### config.mk
export PLATFORM = ihp-sg13g2
export DESIGN_NAME = arith_issue_arbiter
export DESIGN_NICKNAME = d
export VERILOG_FILES = /design/src/rtl/arith_issue_arbiter.sv
export SDC_FILE = /design/constraint.sdc
export NUM_CORES = 1
export LEC_CHECK = 0
export BUFFER_PORTS_ARGS = -buffer_cell sg13g2_buf_2
export CAP_MARGIN = 10
export CORE_ASPECT_RATIO = 0.75
export CORE_MARGIN = 22
export CORE_UTILIZATION = 25
export CTS_BUF_LIST = sg13g2_buf_8
export DETAILED_ROUTE_END_ITERATION = 10
export PLACE_DENSITY = 0.56
export SETUP_SLACK_MARGIN = 0.1
export SKIP_CTS_REPAIR_TIMING = 1
export SYNTH_ARGS = -nofsm -noshare
export SYNTH_HDL_FRONTEND = slang
export SYNTH_SLANG_ARGS = --single-unit
### constraint.sdc
create_clock -name clk -period 1.4 [get_ports clk]
set_input_delay 0.14 -clock clk [delete_from_list [all_inputs] [get_ports clk]]
set_output_delay 0.14 -clock clk [all_outputs]
set_load 0.02 [all_outputs]
### src/rtl/arith_issue_arbiter.sv
// -----------------------------------------------------------------------------
// arith_issue_arbiter
//
// Shares one pipelined arithmetic datapath (fixed 4-cycle latency, no
// backpressure) among NUM_REQ requesters. A round-robin arbiter grants at most
// one requester per cycle and registers its operands onto the datapath issue
// port. The granted ID goes into a tag FIFO. Each returning result pops a tag
// and is steered back to the requester that issued it.
//
// Optional feature macro: ARB_PERF_CNT_EN
//   Adds one 16-bit transfer counter per requester, plus the perf_sel and
//   perf_count ports that read the counters.
//
// Parameters
//   NUM_REQ    number of requesters (2..8)
//   TAG_DEPTH  tag FIFO depth = max in-flight operations (power of two, >= 5)
//
// Ports
//   clk, rst          clock; synchronous active-high reset
//   enable            0 = grant nothing new (in-flight work still completes)
//   req_valid/ready   per-requester request / one-hot combinational grant
//   req_a/req_b/op    packed per-requester operands (16/16/2 bits each)
//   alu_a/b/op/valid  registered issue port toward the datapath
//   alu_result(_valid) datapath return path
//   rsp_valid/rsp_data one-hot response strobe and data back to requesters
//   inflight, busy    outstanding operation count and its non-zero flag
//   err_underflow     sticky: a result arrived while no tag was outstanding
//   perf_sel/count    (ARB_PERF_CNT_EN only) registered counter read port
// -----------------------------------------------------------------------------
module arith_issue_arbiter #(
    parameter int NUM_REQ   = 4,
    parameter int TAG_DEPTH = 8
) (
    input  logic                         clk,
    input  logic                         rst,
    input  logic                         enable,
    input  logic [NUM_REQ-1:0]           req_valid,
    output logic [NUM_REQ-1:0]           req_ready,
    input  logic [16*NUM_REQ-1:0]        req_a,
    input  logic [16*NUM_REQ-1:0]        req_b,
    input  logic [2*NUM_REQ-1:0]         req_op,
    output logic [15:0]                  alu_a,
    output logic [15:0]                  alu_b,
    output logic [1:0]                   alu_op,
    output logic                         alu_valid,
    input  logic [15:0]                  alu_result,
    input  logic                         alu_result_valid,
    output logic [NUM_REQ-1:0]           rsp_valid,
    output logic [15:0]                  rsp_data,
    output logic [$clog2(TAG_DEPTH):0]   inflight,
    output logic                         busy,
    output logic                         err_underflow
`ifdef ARB_PERF_CNT_EN
    ,
    input  logic [$clog2(NUM_REQ)-1:0]   perf_sel,
    output logic [15:0]                  perf_count
`endif
);

    localparam int IDW = $clog2(NUM_REQ);
    localparam int PW  = $clog2(TAG_DEPTH);
    localparam int CW  = PW + 1;

    // Unpacked views of the per-requester operand slices.
    logic [15:0] a_arr  [NUM_REQ];
    logic [15:0] b_arr  [NUM_REQ];
    logic [1:0]  op_arr [NUM_REQ];

    for (genvar g = 0; g < NUM_REQ; g++) begin : g_unpack
        assign a_arr[g]  = req_a[16*g +: 16];
        assign b_arr[g]  = req_b[16*g +: 16];
        assign op_arr[g] = req_op[2*g +: 2];
    end

    // Registered state.
    logic [IDW-1:0]     last_grant_q, last_grant_d;
    logic [15:0]        alu_a_q, alu_a_d;
    logic [15:0]        alu_b_q, alu_b_d;
    logic [1:0]         alu_op_q, alu_op_d;
    logic               alu_valid_q, alu_valid_d;
    logic [IDW-1:0]     tag_mem_q [TAG_DEPTH];
    logic [IDW-1:0]     tag_mem_d [TAG_DEPTH];
    logic [PW-1:0]      wr_ptr_q, wr_ptr_d;
    logic [PW-1:0]      rd_ptr_q, rd_ptr_d;
    logic [CW-1:0]      inflight_q, inflight_d;
    logic [NUM_REQ-1:0] rsp_valid_q, rsp_valid_d;
    logic [15:0]        rsp_data_q, rsp_data_d;
    logic               err_q, err_d;

    // Arbitration and handshake signals.
    logic               grant_found;
    logic [IDW-1:0]     grant_id;
    logic [IDW-1:0]     cand;
    logic               fifo_empty;
    logic               fifo_full;
    logic               pop;
    logic               issue_ok;
    logic               transfer;

    assign fifo_empty = (inflight_q == '0);
    assign fifo_full  = (inflight_q == CW'(TAG_DEPTH));
    assign pop        = alu_result_valid && !fifo_empty;

    // A pop in the same cycle frees a slot, so a full FIFO can still accept
    // a grant when a result is returning.
    assign issue_ok   = enable && !rst && (!fifo_full || pop);
    assign transfer   = issue_ok && grant_found;

    // Round-robin search: start one past the last granted requester and wrap.
    always_comb begin
        grant_found = 1'b0;
        grant_id    = '0;
        cand        = '0;
        for (int k = 1; k <= NUM_REQ; k++) begin
            cand = IDW'((int'(last_grant_q) + k) % NUM_REQ);
            if (!grant_found && req_valid[cand]) begin
                grant_found = 1'b1;
                grant_id    = cand;
            end
        end
    end

    always_comb begin
        req_ready = '0;
        if (transfer) begin
            req_ready = NUM_REQ'(1) << grant_id;
        end
    end

    // Issue path and tag FIFO.
    always_comb begin
        last_grant_d = last_grant_q;
        alu_a_d      = alu_a_q;
        alu_b_d      = alu_b_q;
        alu_op_d     = alu_op_q;
        alu_valid_d  = transfer;
        wr_ptr_d     = wr_ptr_q;
        rd_ptr_d     = rd_ptr_q;
        inflight_d   = inflight_q;
        for (int i = 0; i < TAG_DEPTH; i++) begin
            tag_mem_d[i] = tag_mem_q[i];
        end

        if (transfer) begin
            last_grant_d        = grant_id;
            alu_a_d             = a_arr[grant_id];
            alu_b_d             = b_arr[grant_id];
            alu_op_d            = op_arr[grant_id];
            tag_mem_d[wr_ptr_q] = grant_id;
            wr_ptr_d            = wr_ptr_q + PW'(1);
        end

        if (pop) begin
            rd_ptr_d = rd_ptr_q + PW'(1);
        end

        case ({transfer, pop})
            2'b10:   inflight_d = inflight_q + CW'(1);
            2'b01:   inflight_d = inflight_q - CW'(1);
            default: inflight_d = inflight_q;
        endcase
    end

    // Response path. A result with no outstanding tag is dropped and flagged.
    always_comb begin
        rsp_valid_d = '0;
        rsp_data_d  = rsp_data_q;
        err_d       = err_q;
        if (pop) begin
            rsp_valid_d = NUM_REQ'(1) << tag_mem_q[rd_ptr_q];
            rsp_data_d  = alu_result;
        end
        if (alu_result_valid && fifo_empty) begin
            err_d = 1'b1;
        end
    end

    always_ff @(posedge clk) begin
        if (rst) begin
            last_grant_q <= IDW'(NUM_REQ - 1);
            alu_a_q      <= '0;
            alu_b_q      <= '0;
            alu_op_q     <= '0;
            alu_valid_q  <= 1'b0;
            wr_ptr_q     <= '0;
            rd_ptr_q     <= '0;
            inflight_q   <= '0;
            rsp_valid_q  <= '0;
            rsp_data_q   <= '0;
            err_q        <= 1'b0;
            for (int i = 0; i < TAG_DEPTH; i++) begin
                tag_mem_q[i] <= '0;
            end
        end else begin
            last_grant_q <= last_grant_d;
            alu_a_q      <= alu_a_d;
            alu_b_q      <= alu_b_d;
            alu_op_q     <= alu_op_d;
            alu_valid_q  <= alu_valid_d;
            wr_ptr_q     <= wr_ptr_d;
            rd_ptr_q     <= rd_ptr_d;
            inflight_q   <= inflight_d;
            rsp_valid_q  <= rsp_valid_d;
            rsp_data_q   <= rsp_data_d;
            err_q        <= err_d;
            for (int i = 0; i < TAG_DEPTH; i++) begin
                tag_mem_q[i] <= tag_mem_d[i];
            end
        end
    end

    assign alu_a         = alu_a_q;
    assign alu_b         = alu_b_q;
    assign alu_op        = alu_op_q;
    assign alu_valid     = alu_valid_q;
    assign rsp_valid     = rsp_valid_q;
    assign rsp_data      = rsp_data_q;
    assign inflight      = inflight_q;
    assign busy          = !fifo_empty;
    assign err_underflow = err_q;

`ifdef ARB_PERF_CNT_EN
    logic [15:0] perf_cnt_q [NUM_REQ];
    logic [15:0] perf_cnt_d [NUM_REQ];
    logic [15:0] perf_count_q, perf_count_d;

    // Counters wrap naturally at 0xFFFF. The read mux compares against each
    // index so that perf_sel values beyond NUM_REQ-1 read as zero.
    always_comb begin
        perf_count_d = '0;
        for (int i = 0; i < NUM_REQ; i++) begin
            perf_cnt_d[i] = perf_cnt_q[i];
            if (transfer && (grant_id == IDW'(i))) begin
                perf_cnt_d[i] = perf_cnt_q[i] + 16'd1;
            end
            if (perf_sel == IDW'(i)) begin
                perf_count_d = perf_cnt_q[i];
            end
        end
    end

    always_ff @(posedge clk) begin
        if (rst) begin
            perf_count_q <= '0;
            for (int i = 0; i < NUM_REQ; i++) begin
                perf_cnt_q[i] <= '0;
            end
        end else begin
            perf_count_q <= perf_count_d;
            for (int i = 0; i < NUM_REQ; i++) begin
                perf_cnt_q[i] <= perf_cnt_d[i];
            end
        end
    end

    assign perf_count = perf_count_q;
`endif

endmodule

* After elaboration in Yosys (flattened, before gate mapping)
Memory sizes are Yosys's and may differ from the RTL's. A register that Yosys moved wholly into a read port is not among the register bits.
Index checks and enable logic that the tools add are counted.
** Operators by class
- Equality and inequality tests :: 3
- $lt $le $gt $ge :: 7
- Reduce and logical (&&, ||, !) cells :: 19
- Bitwise logic cells :: 11
- Shift-type cells :: 2
- Mux-type cells :: 44
- Add/sub/neg operators :: 8
** Operators by type and width (number)
- $mux W16 :: 5
- $bmux W16 S2 :: 2
- $mux W2 :: 15
- $bwmux W16 :: 1
- $lt A2 B3 Y1 const B :: 4
- $mux W1 :: 11
- $logic_and A1 B1 Y1 :: 9
- $bmux W1 S2 :: 4
- $or A1 B1 Y1 :: 8
- $pmux W4 S2 :: 1
- $shl A1 B2 Y4 const A :: 2
- $add A3 B1 Y3 const B :: 2
- $demux W2 S3 :: 1
- $logic_not A1 Y1 :: 6
- $mux W3 :: 2
- $add A2 B1 Y2 const B :: 2
- $add A2 B2 Y2 const B :: 2
- $add A4 B1 Y4 const B :: 1
- $bmux W2 S2 :: 1
- $eq A4 B4 Y1 const B :: 1
- $ge A4 B4 Y1 const B :: 1
- $logic_not A4 Y1 :: 1
- $lt A4 B1 Y1 const B :: 1
- $mux W4 :: 1
- other kinds (10) :: 10
** Storage, ports and cells
- Register bits after elaboration :: 68
- Input port bits :: 160
- Output and inout port bits :: 65
- Logic and storage cells :: 106
- Memories kept :: 1
- Memory bits (writable) :: 16
** Memories
- tag_mem_q :: words 8, bits a word 2, rd ports 9, clocked after Yosys merged registers in 1, write ports 8, RTL line 81 : logic [IDW-1:0] tag_mem_q [TAG_DEPTH];

* Depth between registers and ports, before layout
Gate-level depths: netlist of run 1.
- Depth in word-level cells :: 17
- Depth in mapped cells :: 10
- Mapped depth without buffers :: 8

* Worst setup path after synthesis of run 1
No wires, ideal clock.
- Path kind :: register to register
- From :: register inflight_q[0] (netlist: inflight[0])
- To :: register inflight_q[1] (netlist: inflight[1])
- Required time :: 1.278 ns
- Slack :: 0.140 ns
- Clock period less this slack :: 1.260 ns
- Path buffers :: 2
- Data arrival time :: 1.138 ns
- Stages on the path, launching flop included :: 11
- Setup time :: 0.122 ns
- Cell sequence :: dfrbpq_1 > buf_4 > nor3_1 > nor2b_2 > inv_1 > nand2_2 > buf_8 > nor2_1 > mux2_1 > xnor2_1 > nor2_1
** Between the ends
- Word-level cells in the longest chain between the ends :: 8
- Elaborated cells on any way between the ends :: 14
- Classes of those cells :: add/sub (2); eq/ne (3); mux (1); reduce/logical (8)
** Ends and longest elaborated chain
- start: declaration :: RTL line 85 : logic [CW-1:0] inflight_q, inflight_d;
- start signal: assignment :: RTL line 202 : inflight_q <= inflight_d;
- $logic_not A4 Y1 (*) :: RTL line 100 : assign fifo_empty = (inflight_q == '0);
- $logic_not A1 Y1 (*)
- net busy :: RTL line 51 : output logic busy,
- $logic_and A1 B1 Y1 (*) :: RTL line 102 : assign pop = alu_result_valid && !fifo_empty;
- $logic_or A1 B1 Y1 :: RTL line 106 : assign issue_ok = enable && !rst && (!fifo_full || pop);
- $logic_and A1 B1 Y1 :: RTL line 106
- $logic_and A1 B1 Y1 :: RTL line 107 : assign transfer = issue_ok && grant_found;
- $eq A2 B1 Y1 / $eq A2 B2 Y1 (equally long branches) :: RTL line 157 : case ({transfer, pop})
- $pmux W4 S2 / $reduce_bool A2 Y1 (equally long branches)
Mark *: on every way through the listed nets, which the timed path passes. The rest lies on a longest branch.
A chain may end at the register's enable or synchronous reset.

* Final worst setup path of run 1
- From :: register last_grant_q[0]
- To :: register alu_b_q[3] (netlist: alu_b[3])
** Between the ends
- Word-level cells in the longest chain between the ends :: 17
- Elaborated cells on any way between the ends :: 31
- Classes of those cells :: add/sub (4); mux (19); bitwise (1); reduce/logical (7)
** Ends and longest elaborated chain
- start: declaration :: RTL line 76 : logic [IDW-1:0] last_grant_q, last_grant_d;
- start signal: assignment :: RTL line 180 : last_grant_q <= IDW'(NUM_REQ - 1);
- start signal: assignment :: RTL line 195 : last_grant_q <= last_grant_d;
- $add A2 B1 Y2 :: RTL line 115 : cand = IDW'((int'(last_grant_q) + k) % NUM_REQ);
- $bmux W1 S2 :: RTL line 116 : if (!grant_found && req_valid[cand]) begin
- $mux W1 (implied by the code) :: RTL line 116
- $mux W1 :: RTL line 116
- $logic_not A1 Y1 :: RTL line 116
- $logic_and A1 B1 Y1 :: RTL line 116
- $mux W1 :: RTL line 116
- $logic_not A1 Y1 :: RTL line 116
- $logic_and A1 B1 Y1 :: RTL line 116
- $mux W1 :: RTL line 116
- $logic_not A1 Y1 :: RTL line 116
- $logic_and A1 B1 Y1 :: RTL line 116
- $mux W2 :: RTL line 116
- $not A2 Y3 (implied by the code) :: RTL line 147 : alu_b_d = b_arr[grant_id];
- $bmux W16 S2 :: RTL line 147
- $mux W16 (implied by the code) (2 in a row) :: RTL line 147
- end signal: assignment :: RTL line 197 : alu_b_q <= alu_b_d;
- end: declaration :: RTL line 78 : logic [15:0] alu_b_q, alu_b_d;
Parallel ways exist; a longest one is shown, timed or not. The select of a mux whose other input is x is not followed.

==> flow_summary.toml, run 1 <==
[detailed_routing]
vias = 4361
drc = 0
wl_mm = 22.83
drt_iter0_drc = 82
first_pass_iters = 4
vias_per_cell = 5.101
wl_per_cell_um = 26.70
final_antenna_net_count = 0

[die]
rows = 42
core_area_um2 = 34060
die_h_um = 205.2
die_x_um = 258.9
taps = 0
dieArea_um2 = 53110
start_util = 0.2541
io_pins = 225

[critical_path]
cp_max_fo = 8
required_ns = 1.51
cp-end-kind = "flip-flop"
reg2reg_from = "last_grant_q[0]"
crit_family = "buffers and inverters"
path_common_cell = "buf_16"
r2r_end = "alu_b[3]"
ff2ff_path_depth = 10
critPathBufInv = 4
cpMaxStageDelayCell = "dfrbpq_2"
startpoint_type = "flip-flop"
r2r_slack_ns = 0.16
crit_type = "reg2reg"
slowest_delay_ns = 0.19
crit_arrival_ns = 1.35
crit_path_cell_trace = "nand2b_1 > a21o_1 > nand3_1 > buf_2 > buf_16 > buf_16 > buf_4 > mux2_1 > a22oi_1 > nand2_1"

[timing]
max_freq_ghz = 0.8089
maxSlewViolCount = 0
worst_pin_slew_ns = 0.2415
setup_viol = 0
clock_skew_ns = 0.003765
drv_fanout = 1
finalHoldWorstSlack_ns = 0.07866
relSlewSlack = 0.9037
hold_viol = 0
rsz0062_at_grt = "yes"
post-route-min-period_ns = 1.236
period_share = 0.8830

[clocking]
htreeDepth = 4
clockBufferDepth = 2
cts_root_buf = "buf_8"
cts.sink_count = 87
path_clk_slew_ns = 0.03
clk_latency_ns = 0.23
numCtsBuffers = 17
cts_tree = "done"

[job]
max_cap_violations = 0

[synth]
synth_seq_area_share = 0.4924
synth-seq-cells = 87
synth_area_per_cell_um2 = 17.92
synth_flop_cell = "dfrbpq_1"
yosys_warnings = 1
ys_types = 31
netlist_area_um2 = 8657
syn_inst = 483

[final_layout]
finish.utilization = 0.3631
num_antenna_cells = 0
areaGrowthSynthToFinish_pct = 42.86
nNetsFinal = 1008
final_layout_size_suffix_gt1_frac = 0.3392

[hold_path]
worstHoldPathType = "in2reg"
hold_end = "rsp_data[3]"
hold_depth = 3
min_from = "alu_result[3]"

[power_and_ir_drop]
peakVddDrop_v = 0.02081
pwr_density_cell_nw_per_um2 = 599.5
power_leakage_nw = 1422
total_power_mw = 7.414

[global_routing]
grt_util_metal2 = 0.1325
grt_max_degree = 17
grtUsagemetal4 = 0
use_metal3 = 0.09775
grt.busiest_layer = "Metal2"
antenna_found_initial = 0
grt_pass1_vias = 4820
grt_overflow_total = 0
grt_pass1_wl_mm = 33.42
grtUsageTotal = 0.05674

[place]
gp_congestion = 0.6161
place_hpwl_mm = 19.07
numPortBuffers = 224

[status]
status = "finished with violations"
violations = "fanout limit"
==> final cells by class <==
class | instances | area [um^2]
clock buffers | 17 | 401.0
clock inverters | 9 | 48.99
fillers | 2239 | 21700
inverters | 5 | 34.47
multi-input cells | 353 | 3948
flip-flops and latches | 87 | 4267
tie cells | 87 | 631.4
repair buffers | 297 | 3035
==> synth_stat cells, types with 3 or more instances <==
library cell | count | area share
dfrbpq_1 | 87 | 0.49
xnor2_1 | 3 | 0.0050
nor3_1 | 7 | 0.0073
o21ai_1 | 7 | 0.0073
inv_1 | 4 | 0.0025
nand3b_1 | 5 | 0.0073
nand2b_1 | 5 | 0.0052
nor2b_1 | 11 | 0.012
nand3_1 | 9 | 0.0094
and2_1 | 8 | 0.0084
a21oi_1 | 30 | 0.031
xor2_1 | 5 | 0.0084
nand2_1 | 112 | 0.094
mux2_1 | 76 | 0.16
a22oi_1 | 35 | 0.044
nor2_1 | 25 | 0.021
nand2_2 | 3 | 0.0038
buf_2 | 14 | 0.015
mux4_1 | 4 | 0.018
buf_1 | 10 | 0.0084
buf_4 | 7 | 0.012
buf_8 | 6 | 0.016
==> cell usage in the layout, fill, tap and decap left out, drive strengths merged, types with 7 or more instances in the layout <==
master,count
a21oi,31
a22oi,35
and2,8
buf,314
dfrbpq,87
inv,14
mux2,76
nand2,115
nand3,9
nor2,25
nor2b,13
nor3,7
o21ai,7
tiehi,87
==> worst min-delay path, stage by stage <==
cell	delay, ns
buf_2	0.06
nand2_1	0.03
a21oi_1	0.05
==> metrics by stage <==
step	setup slack, ns	TNS (ns)	instance area, um^2	cells
2_1_floorplan	0.1396	0	9281	569
3_3_place_gp	0.1026	0	11450	816
3_5_place_dp	0.07173	0	11450	816
4_1_cts	-0.03992	-0.03992	11900	842
5_1_grt	0.05522	0	12370	855
6_report	0.1638	0	12370	855
==> logic make-up after synthesis <==
family	after synthesis	share of synthesized area
muxes	80	0.1769
xor gates and xnor gates	8	0.01342
and+or+nand+nor	191	0.1757
DFF	87	0.4924
other	1	0.0008385
buffers and inverters	42	0.05492
AOI/OAI and AO/OA	74	0.08580
==> metal layers <==
layer / wire, um / vias to the layer above
Metal1: - / 2385
Metal4: 100 / 2
Metal5: 7 / -
Metal2: 12300 / 1945
Metal3: 10420 / 29
==> worst max-delay path by stage <==
| stage | slack [ns] | to | from | cells after the start |
|---|---|---|---|---|
| 5_1_grt | 0.06 | alu_a[15] | last_grant_q[0] | 10 |
| 4_1_cts | -0.04 | req_ready[1] | last_grant_q[0] | 7 |
| 3_3_place_gp | 0.10 | alu_a[0] | inflight[2] | 9 |
| 2_1_floorplan | 0.14 | inflight[1] | inflight[0] | 10 |
| 6_report | 0.16 | alu_b[3] | last_grant_q[0] | 10 |
| 3_5_place_dp | 0.07 | alu_a[3] | req_valid[3] | 10 |
==> where the power goes <==
group | internal [mW] | switching [mW]
registers | 3.81 | 0.136
logic | 1.03 | 0.863
clock network | 0.904 | 0.674
==> registers in the layout (all words and copies together), names as in the netlist, named ones only <==
name,flops
alu_a,16
alu_b,16
alu_op,2
alu_valid,1
err_underflow,1
inflight,4
last_grant_q,2
rd_ptr_q,3
rsp_data,16
rsp_valid,4
tag_mem_q,16
wr_ptr_q,3
(Power assumes the default switching activity.)
==> inputs of run 2 (changes only) <==
--- a/config.mk
+++ b/config.mk
@@ -5,14 +5,15 @@
 export SDC_FILE = /design/constraint.sdc
 export NUM_CORES = 1
 export LEC_CHECK = 0
+export ABC_AREA = 1
 export BUFFER_PORTS_ARGS = -buffer_cell sg13g2_buf_2
 export CAP_MARGIN = 10
-export CORE_ASPECT_RATIO = 0.75
+export CORE_ASPECT_RATIO = 1.5
 export CORE_MARGIN = 22
 export CORE_UTILIZATION = 25
 export CTS_BUF_LIST = sg13g2_buf_8
 export DETAILED_ROUTE_END_ITERATION = 10
-export PLACE_DENSITY = 0.56
+export PLACE_DENSITY = 0.54
 export SETUP_SLACK_MARGIN = 0.1
 export SKIP_CTS_REPAIR_TIMING = 1
 export SYNTH_ARGS = -nofsm -noshare
==> constraint.sdc (replaced) <==
create_clock -name clk -period 1.3 [get_ports clk]
set_input_delay 0.13 -clock clk [delete_from_list [all_inputs] [get_ports clk]]
set_output_delay 0.13 -clock clk [all_outputs]
set_load 0.02 [all_outputs]
==> flow_summary.toml, run 2 <==
[status]
status = "finished with violations"
violations = "fanout limit, setup timing"

[critical_path]
cp-end-kind = "flip-flop"
cp_max_fo = 8
required_ns = 1.42
startpoint_type = "flip-flop"
crit_type = "reg2reg"
crit_arrival_ns = 1.70

[timing]
relSlewSlack = 0.9122
worst_slack_ns = -0.2764
period_share = 1.213
worst_pin_slew_ns = 0.2201
setup_viol = 60
max_freq_ghz = 0.6344
clock_skew_ns = 0.005392
post-route-min-period_ns = 1.576
maxSlewViolCount = 0
finalHoldWorstSlack_ns = 0.1034
hold_viol = 0
drv_fanout = 1
rsz0062_at_grt = "yes"

[final_layout]
areaGrowthSynthToFinish_pct = 45.59
fillers = 2828
final_layout_size_suffix_gt1_frac = 0.4564
mostFrequentLayoutCell = "buf_2"
num_antenna_cells = 0
mostFrequentLayoutCells = "buf_2 (256), nand3_1 (115), nand2_2 (105)"
nNetsFinal = 1342
regArea_um2 = 4269
multi_input_area_um2 = 5247
layout.cells.non_filler = 1194

[synth]
yosys-top-cells-area = "dfrbpq_1 (40%), nand3_1 (9.7%), a21oi_1 (7.1%)"
synth_most_common_cell = "nand3_1"
synth_flop_cell = "dfrbpq_1"
synth-seq-cells = 87
syn_inst = 735
netlist_area_um2 = 10750
synth_area_per_cell_um2 = 14.63
synth_top_area_share = 0.3965
yosys_warnings = 1
synth_seq_area_share = 0.3965
ys_types = 30
synthTopCellsByCount = "nand3_1 (115), dfrbpq_1 (87), a21oi_1 (84), nand2_1 (80), inv_1 (76)"
synth_area_leader_cell = "dfrbpq_1"

[place]
dp_cells = 1131
dp_slack_ns = -0.1217
numPortBuffers = 224
gp_congestion = 0.5828
place_hpwl_mm = 24.00

[clocking]
cts.sink_count = 87
path_clk_slew_ns = 0.03
clockBufferDepth = 2
cts_root_buf = "buf_8"
cts_tree = "done"
clk_latency_ns = 0.24
htreeDepth = 4
numCtsBuffers = 17

[detailed_routing]
final_antenna_net_count = 0
vias = 5919
wl_per_cell_um = 24.54
first_pass_iters = 4
drc = 0
wl_mm = 29.30
vias_per_cell = 4.957
drt_iter0_drc = 252

[power_and_ir_drop]
peakVddDrop_v = 0.01059
combPwrFrac = 0.498
p_int_mw = 8.244
power_leakage_nw = 1796
switching_share = 0.3205
pwr_density_cell_nw_per_um2 = 775.3
p_sw_mw = 3.889
power_frac_seq = 0.357
clock_power_share = 0.145

[global_routing]
grt_pass1_wl_mm = 42.41
grt_pass1_vias = 6244
grt_max_degree = 17
grt_overflow_total = 0
grtUsageTotal = 0.06019
antenna_found_initial = 0

[die]
start_util = 0.2512
dieArea_um2 = 63560
die_h_um = 298.0
core_area_um2 = 42790
taps = 0
rows = 67
io_pins = 225
die_x_um = 213.3

[hold_path]
worstHoldPathType = "in2reg"

[job]
max_cap_violations = 0
-- run 2: cell types whose count changed in the layout (fill, tap and decap cells not counted), moves of 37 or more --
cell     delta
nor3_2     +38
nand2_1    -75
a21oi_1    +53
nand2_2   +100
buf_8      +37
mux2_1     -76
o21ai_1    +42
inv_1      +74
nand3_1   +106
-- run 2: kinds of logic (layout without fill, tap and decap cells) --
family	Yosys count	after routing	share of synthesized area
other cells	1	87	0.0006751
compound gates	134	134	0.1136
xor+xnor	2	2	0.002700
buf+inv	136	509	0.1364
simple gates	375	375	0.3502
flops	87	87	0.3965
-- run 2: path summary, 6_finish.rpt --
kind	slack, ns	to	depth (start not counted)	startpoint
worst min register to register	0.28	flip-flop	1	rd_ptr_q[2]
worst min-delay path	0.10	rsp_data[3]	3	alu_result[3]
worst max register to register	-0.28	alu_b[12]	18	last_grant_q[0]
worst max-delay path	-0.28	alu_b[12]	18	last_grant_q[0]
-- run 2: critical path, stage by stage (launching register included) --
cell and delay [ns]:
dfrbpq_2 0.22, buf_8 0.10, nor2_2 0.09, nor2_2 0.06, nand2_2 0.03, nand2_2 0.06
buf_1 0.08, nand2_2 0.03, nand2_2 0.06, nand2_2 0.04, nand2_2 0.09, buf_2 0.10
buf_8 0.07, buf_16 0.08, buf_1 0.07, nand3_1 0.05, nand2_1 0.08, nor3_2 0.11
nor2b_2 0.04
-- run 2: cell type report --
| type | count | area share |
|---|---|---|
| Multi-Input combinational cell | 511 | 0.3353 |
| Clock buffer | 17 | 0.02562 |
| Sequential cell | 87 | 0.2728 |
| Inverter | 81 | 0.03176 |
| Clock inverter | 14 | 0.004869 |
| Timing Repair Buffer | 397 | 0.2894 |
| Tie cell | 87 | 0.04034 |
-- run 2: metrics by stage --
stage | instance area (um^2) | setup TNS, ns | util | total power [mW]
floorplan | 11500 | 0 | - | 7.953
global placement | 14080 | -4.532 | 0.3291 | 9.320
detailed placement | 14080 | -5.275 | 0.3291 | 9.334
CTS | 14560 | -7.018 | 0.3403 | 11.15
global route | 15650 | -16.26 | 0.3658 | 12.87
finish | 15650 | -10.09 | 0.3658 | 12.13
-- run 2: layer usage --
metal	vias to the layer above	global-route usage	routed length [um]
Metal5	-	0	0
Metal4	0	0	256
Metal3	55	0.1003	13550
Metal2	2565	0.1448	15500
Metal1	3299	-	-
-- run 2: power by group through the flow --
stage                     combinational (mW)  sequential [mW]  clock (mW)
final                                   6.05             4.33        1.76
after global routing                    6.56             4.36        1.94
after CTS                               4.99             4.33        1.82
after detailed placement                4.97             4.37           0
after global placement                  4.96             4.36           0
after floorplan                         3.40             4.55           0
==> inputs of run 3 (changes only) <==
--- a/config.mk
+++ b/config.mk
@@ -5,7 +5,6 @@
 export SDC_FILE = /design/constraint.sdc
 export NUM_CORES = 1
 export LEC_CHECK = 0
-export ABC_AREA = 1
 export BUFFER_PORTS_ARGS = -buffer_cell sg13g2_buf_2
 export CAP_MARGIN = 10
 export CORE_ASPECT_RATIO = 1.5
@@ -13,7 +12,7 @@
 export CORE_UTILIZATION = 25
 export CTS_BUF_LIST = sg13g2_buf_8
 export DETAILED_ROUTE_END_ITERATION = 10
-export PLACE_DENSITY = 0.54
+export PLACE_DENSITY = 0.56
 export SETUP_SLACK_MARGIN = 0.1
 export SKIP_CTS_REPAIR_TIMING = 1
 export SYNTH_ARGS = -nofsm -noshare
==> constraint.sdc (replaced) <==
create_clock -name clk -period 1.3 [get_ports clk]
set_input_delay 0.065 -clock clk [delete_from_list [all_inputs] [get_ports clk]]
set_output_delay 0.065 -clock clk [all_outputs]
set_load 0.02 [all_outputs]
==> flow_summary.toml, run 3 (synthesis results as in run 1) <==
[global_routing]
grt_pass1_wl_mm = 33.15
grtUsageTotal = 0.05643
grt_pass1_vias = 4734
grt_overflow_total = 0
antenna_found_initial = 0
grt_max_degree = 17

[die]
start_util = 0.2516
core_area_um2 = 34400
dieArea_um2 = 53270
die_h_um = 271.9
taps = 0
rows = 60
die_x_um = 195.9
io_pins = 225

[clocking]
cts_root_buf = "buf_8"
clk_latency_ns = 0.23
clockBufferDepth = 2
cts.sink_count = 87
htreeDepth = 4
cts_tree = "done"
numCtsBuffers = 17
path_clk_slew_ns = 0.03

[timing]
relSlewSlack = 0.9074
hold_viol = 0
maxSlewViolCount = 0
finalHoldWorstSlack_ns = 0.01174
drv_fanout = 1
final.setup.tns_ns = -0.004604
max_freq_ghz = 0.7665
period_share = 1.004
worst_slack_ns = -0.004604
rsz0062_at_grt = "yes"
worst_pin_slew_ns = 0.2322
post-route-min-period_ns = 1.305
clock_skew_ns = 0.004653
setup_viol = 1

[critical_path]
ff2ff_path_depth = 10
required_ns = 1.24
cp-end-kind = "output pin"
crit_path_cell_trace = "nand2b_1 > a21o_1 > nand3_1 > buf_8 > buf_4 > buf_8 > and2_1 > buf_8"
crit_arrival_ns = 1.24
startpoint_type = "flip-flop"
crit_type = "reg2out"
cp.depth = 8
crit_family = "buffers and inverters"
slowest_delay_ns = 0.19
cp_max_fo = 7
r2r_slack_ns = -0.005
r2r_end = "alu_a[2]"
crit_end = "req_ready[1]"
reg2reg_from = "last_grant_q[0]"
critPathLaunch = "last_grant_q[0]"
critPathBufInv = 4
path_common_cell = "buf_8"
cpMaxStageDelayCell = "dfrbpq_2"

[final_layout]
nNetsFinal = 1012
layout.cells.non_filler = 865
mostFrequentLayoutCells = "buf_2 (233), nand2_1 (107), tiehi (87)"
finish.utilization = 0.3624
final_cell_area_um2 = 12470
final_layout_size_suffix_gt1_frac = 0.3457
mostFrequentLayoutCell = "buf_2"
fillers = 2225
areaGrowthSynthToFinish_pct = 44.04
num_antenna_cells = 0

[place]
dp_slack_ns = 0.04520
numPortBuffers = 224
place_hpwl_mm = 19.20
gp_congestion = 0.6261
dp_cells = 821
placed_area_um2 = 11530

[hold_path]
worstHoldPathType = "in2reg"

[detailed_routing]
final_antenna_net_count = 0
wl_metal4_um = 335
metal2_length_mm = 10.98
first_pass_iters = 4
vias_per_cell = 5.110
wl_metal3_mm = 11.25
wl_per_cell_um = 26.08
wl_mm = 22.56
vias = 4420
drc = 0
drt_iter0_drc = 165

[power_and_ir_drop]
power_leakage_nw = 1447
peakVddDrop_v = 0.007970
total_power_mw = 7.986
pwr_density_cell_nw_per_um2 = 640.5

[status]
violations = "fanout limit, setup timing"
status = "finished with violations"

[job]
max_cap_violations = 0
[run 3: cell count changes in the layout (fill, tap and decap cells not counted), sizes merged, moves of 7 or more]
cell and change:
nor2b -23, o21ai -42, inv -75, nor3 -38, a21oi -54, mux2 +76, and2 +7, a22oi +35
nand2 -25, buf -96, nand3 -106
[run 3: area by class of cell]
cell class	count	area (um^2)	area share
tie cells	87	631.4	0.05064
clock inverters	15	81.65	0.006548
inverters	5	39.92	0.003201
repair buffers	301	3088	0.2477
clock buffers	17	401.0	0.03216
flip-flops and latches	87	4267	0.3423
multi-input cells	353	3959	0.3175
[run 3: worst register-to-register path: cells and delay by family, from the launching register on]
family          cells  stage delay [ns]
buf+inv             4             0.38
simple gates        3             0.30
flops               1             0.19
compound gates      2             0.19
mux                 1             0.12
[run 3: layer usage]
layer / global-route usage / up-vias / share of wire
Metal1: - / 2396 / -
Metal2: 0.1312 / 1987 / 0.49
Metal3: 0.09804 / 37 / 0.50
Metal4: 0 / 0 / 0.015
Metal5: 0 / - / 0
[run 3: worst min-delay path by stage]
stage | slack, ns | depth (start not counted) | endpoint | start
after floorplan | 0.17 | 2 | rsp_data[0] | alu_result[0]
after global placement | 0.24 | 3 | rsp_data[4] | alu_result[4]
after detailed placement | 0.24 | 3 | rsp_data[8] | alu_result[8]
after CTS | -0.008 | 3 | rsp_data[4] | alu_result[4]
after global routing | 0.001 | 3 | rsp_data[4] | alu_result[4]
final | 0.01 | 3 | rsp_data[4] | alu_result[4]
[run 3: report_power, final]
part	total [mW]	switching, mW	internal [mW]
clock	1.71	0.721	0.987
sequential	4.22	0.125	4.10
combinational	2.05	0.958	1.10
total	7.99	1.80	6.18
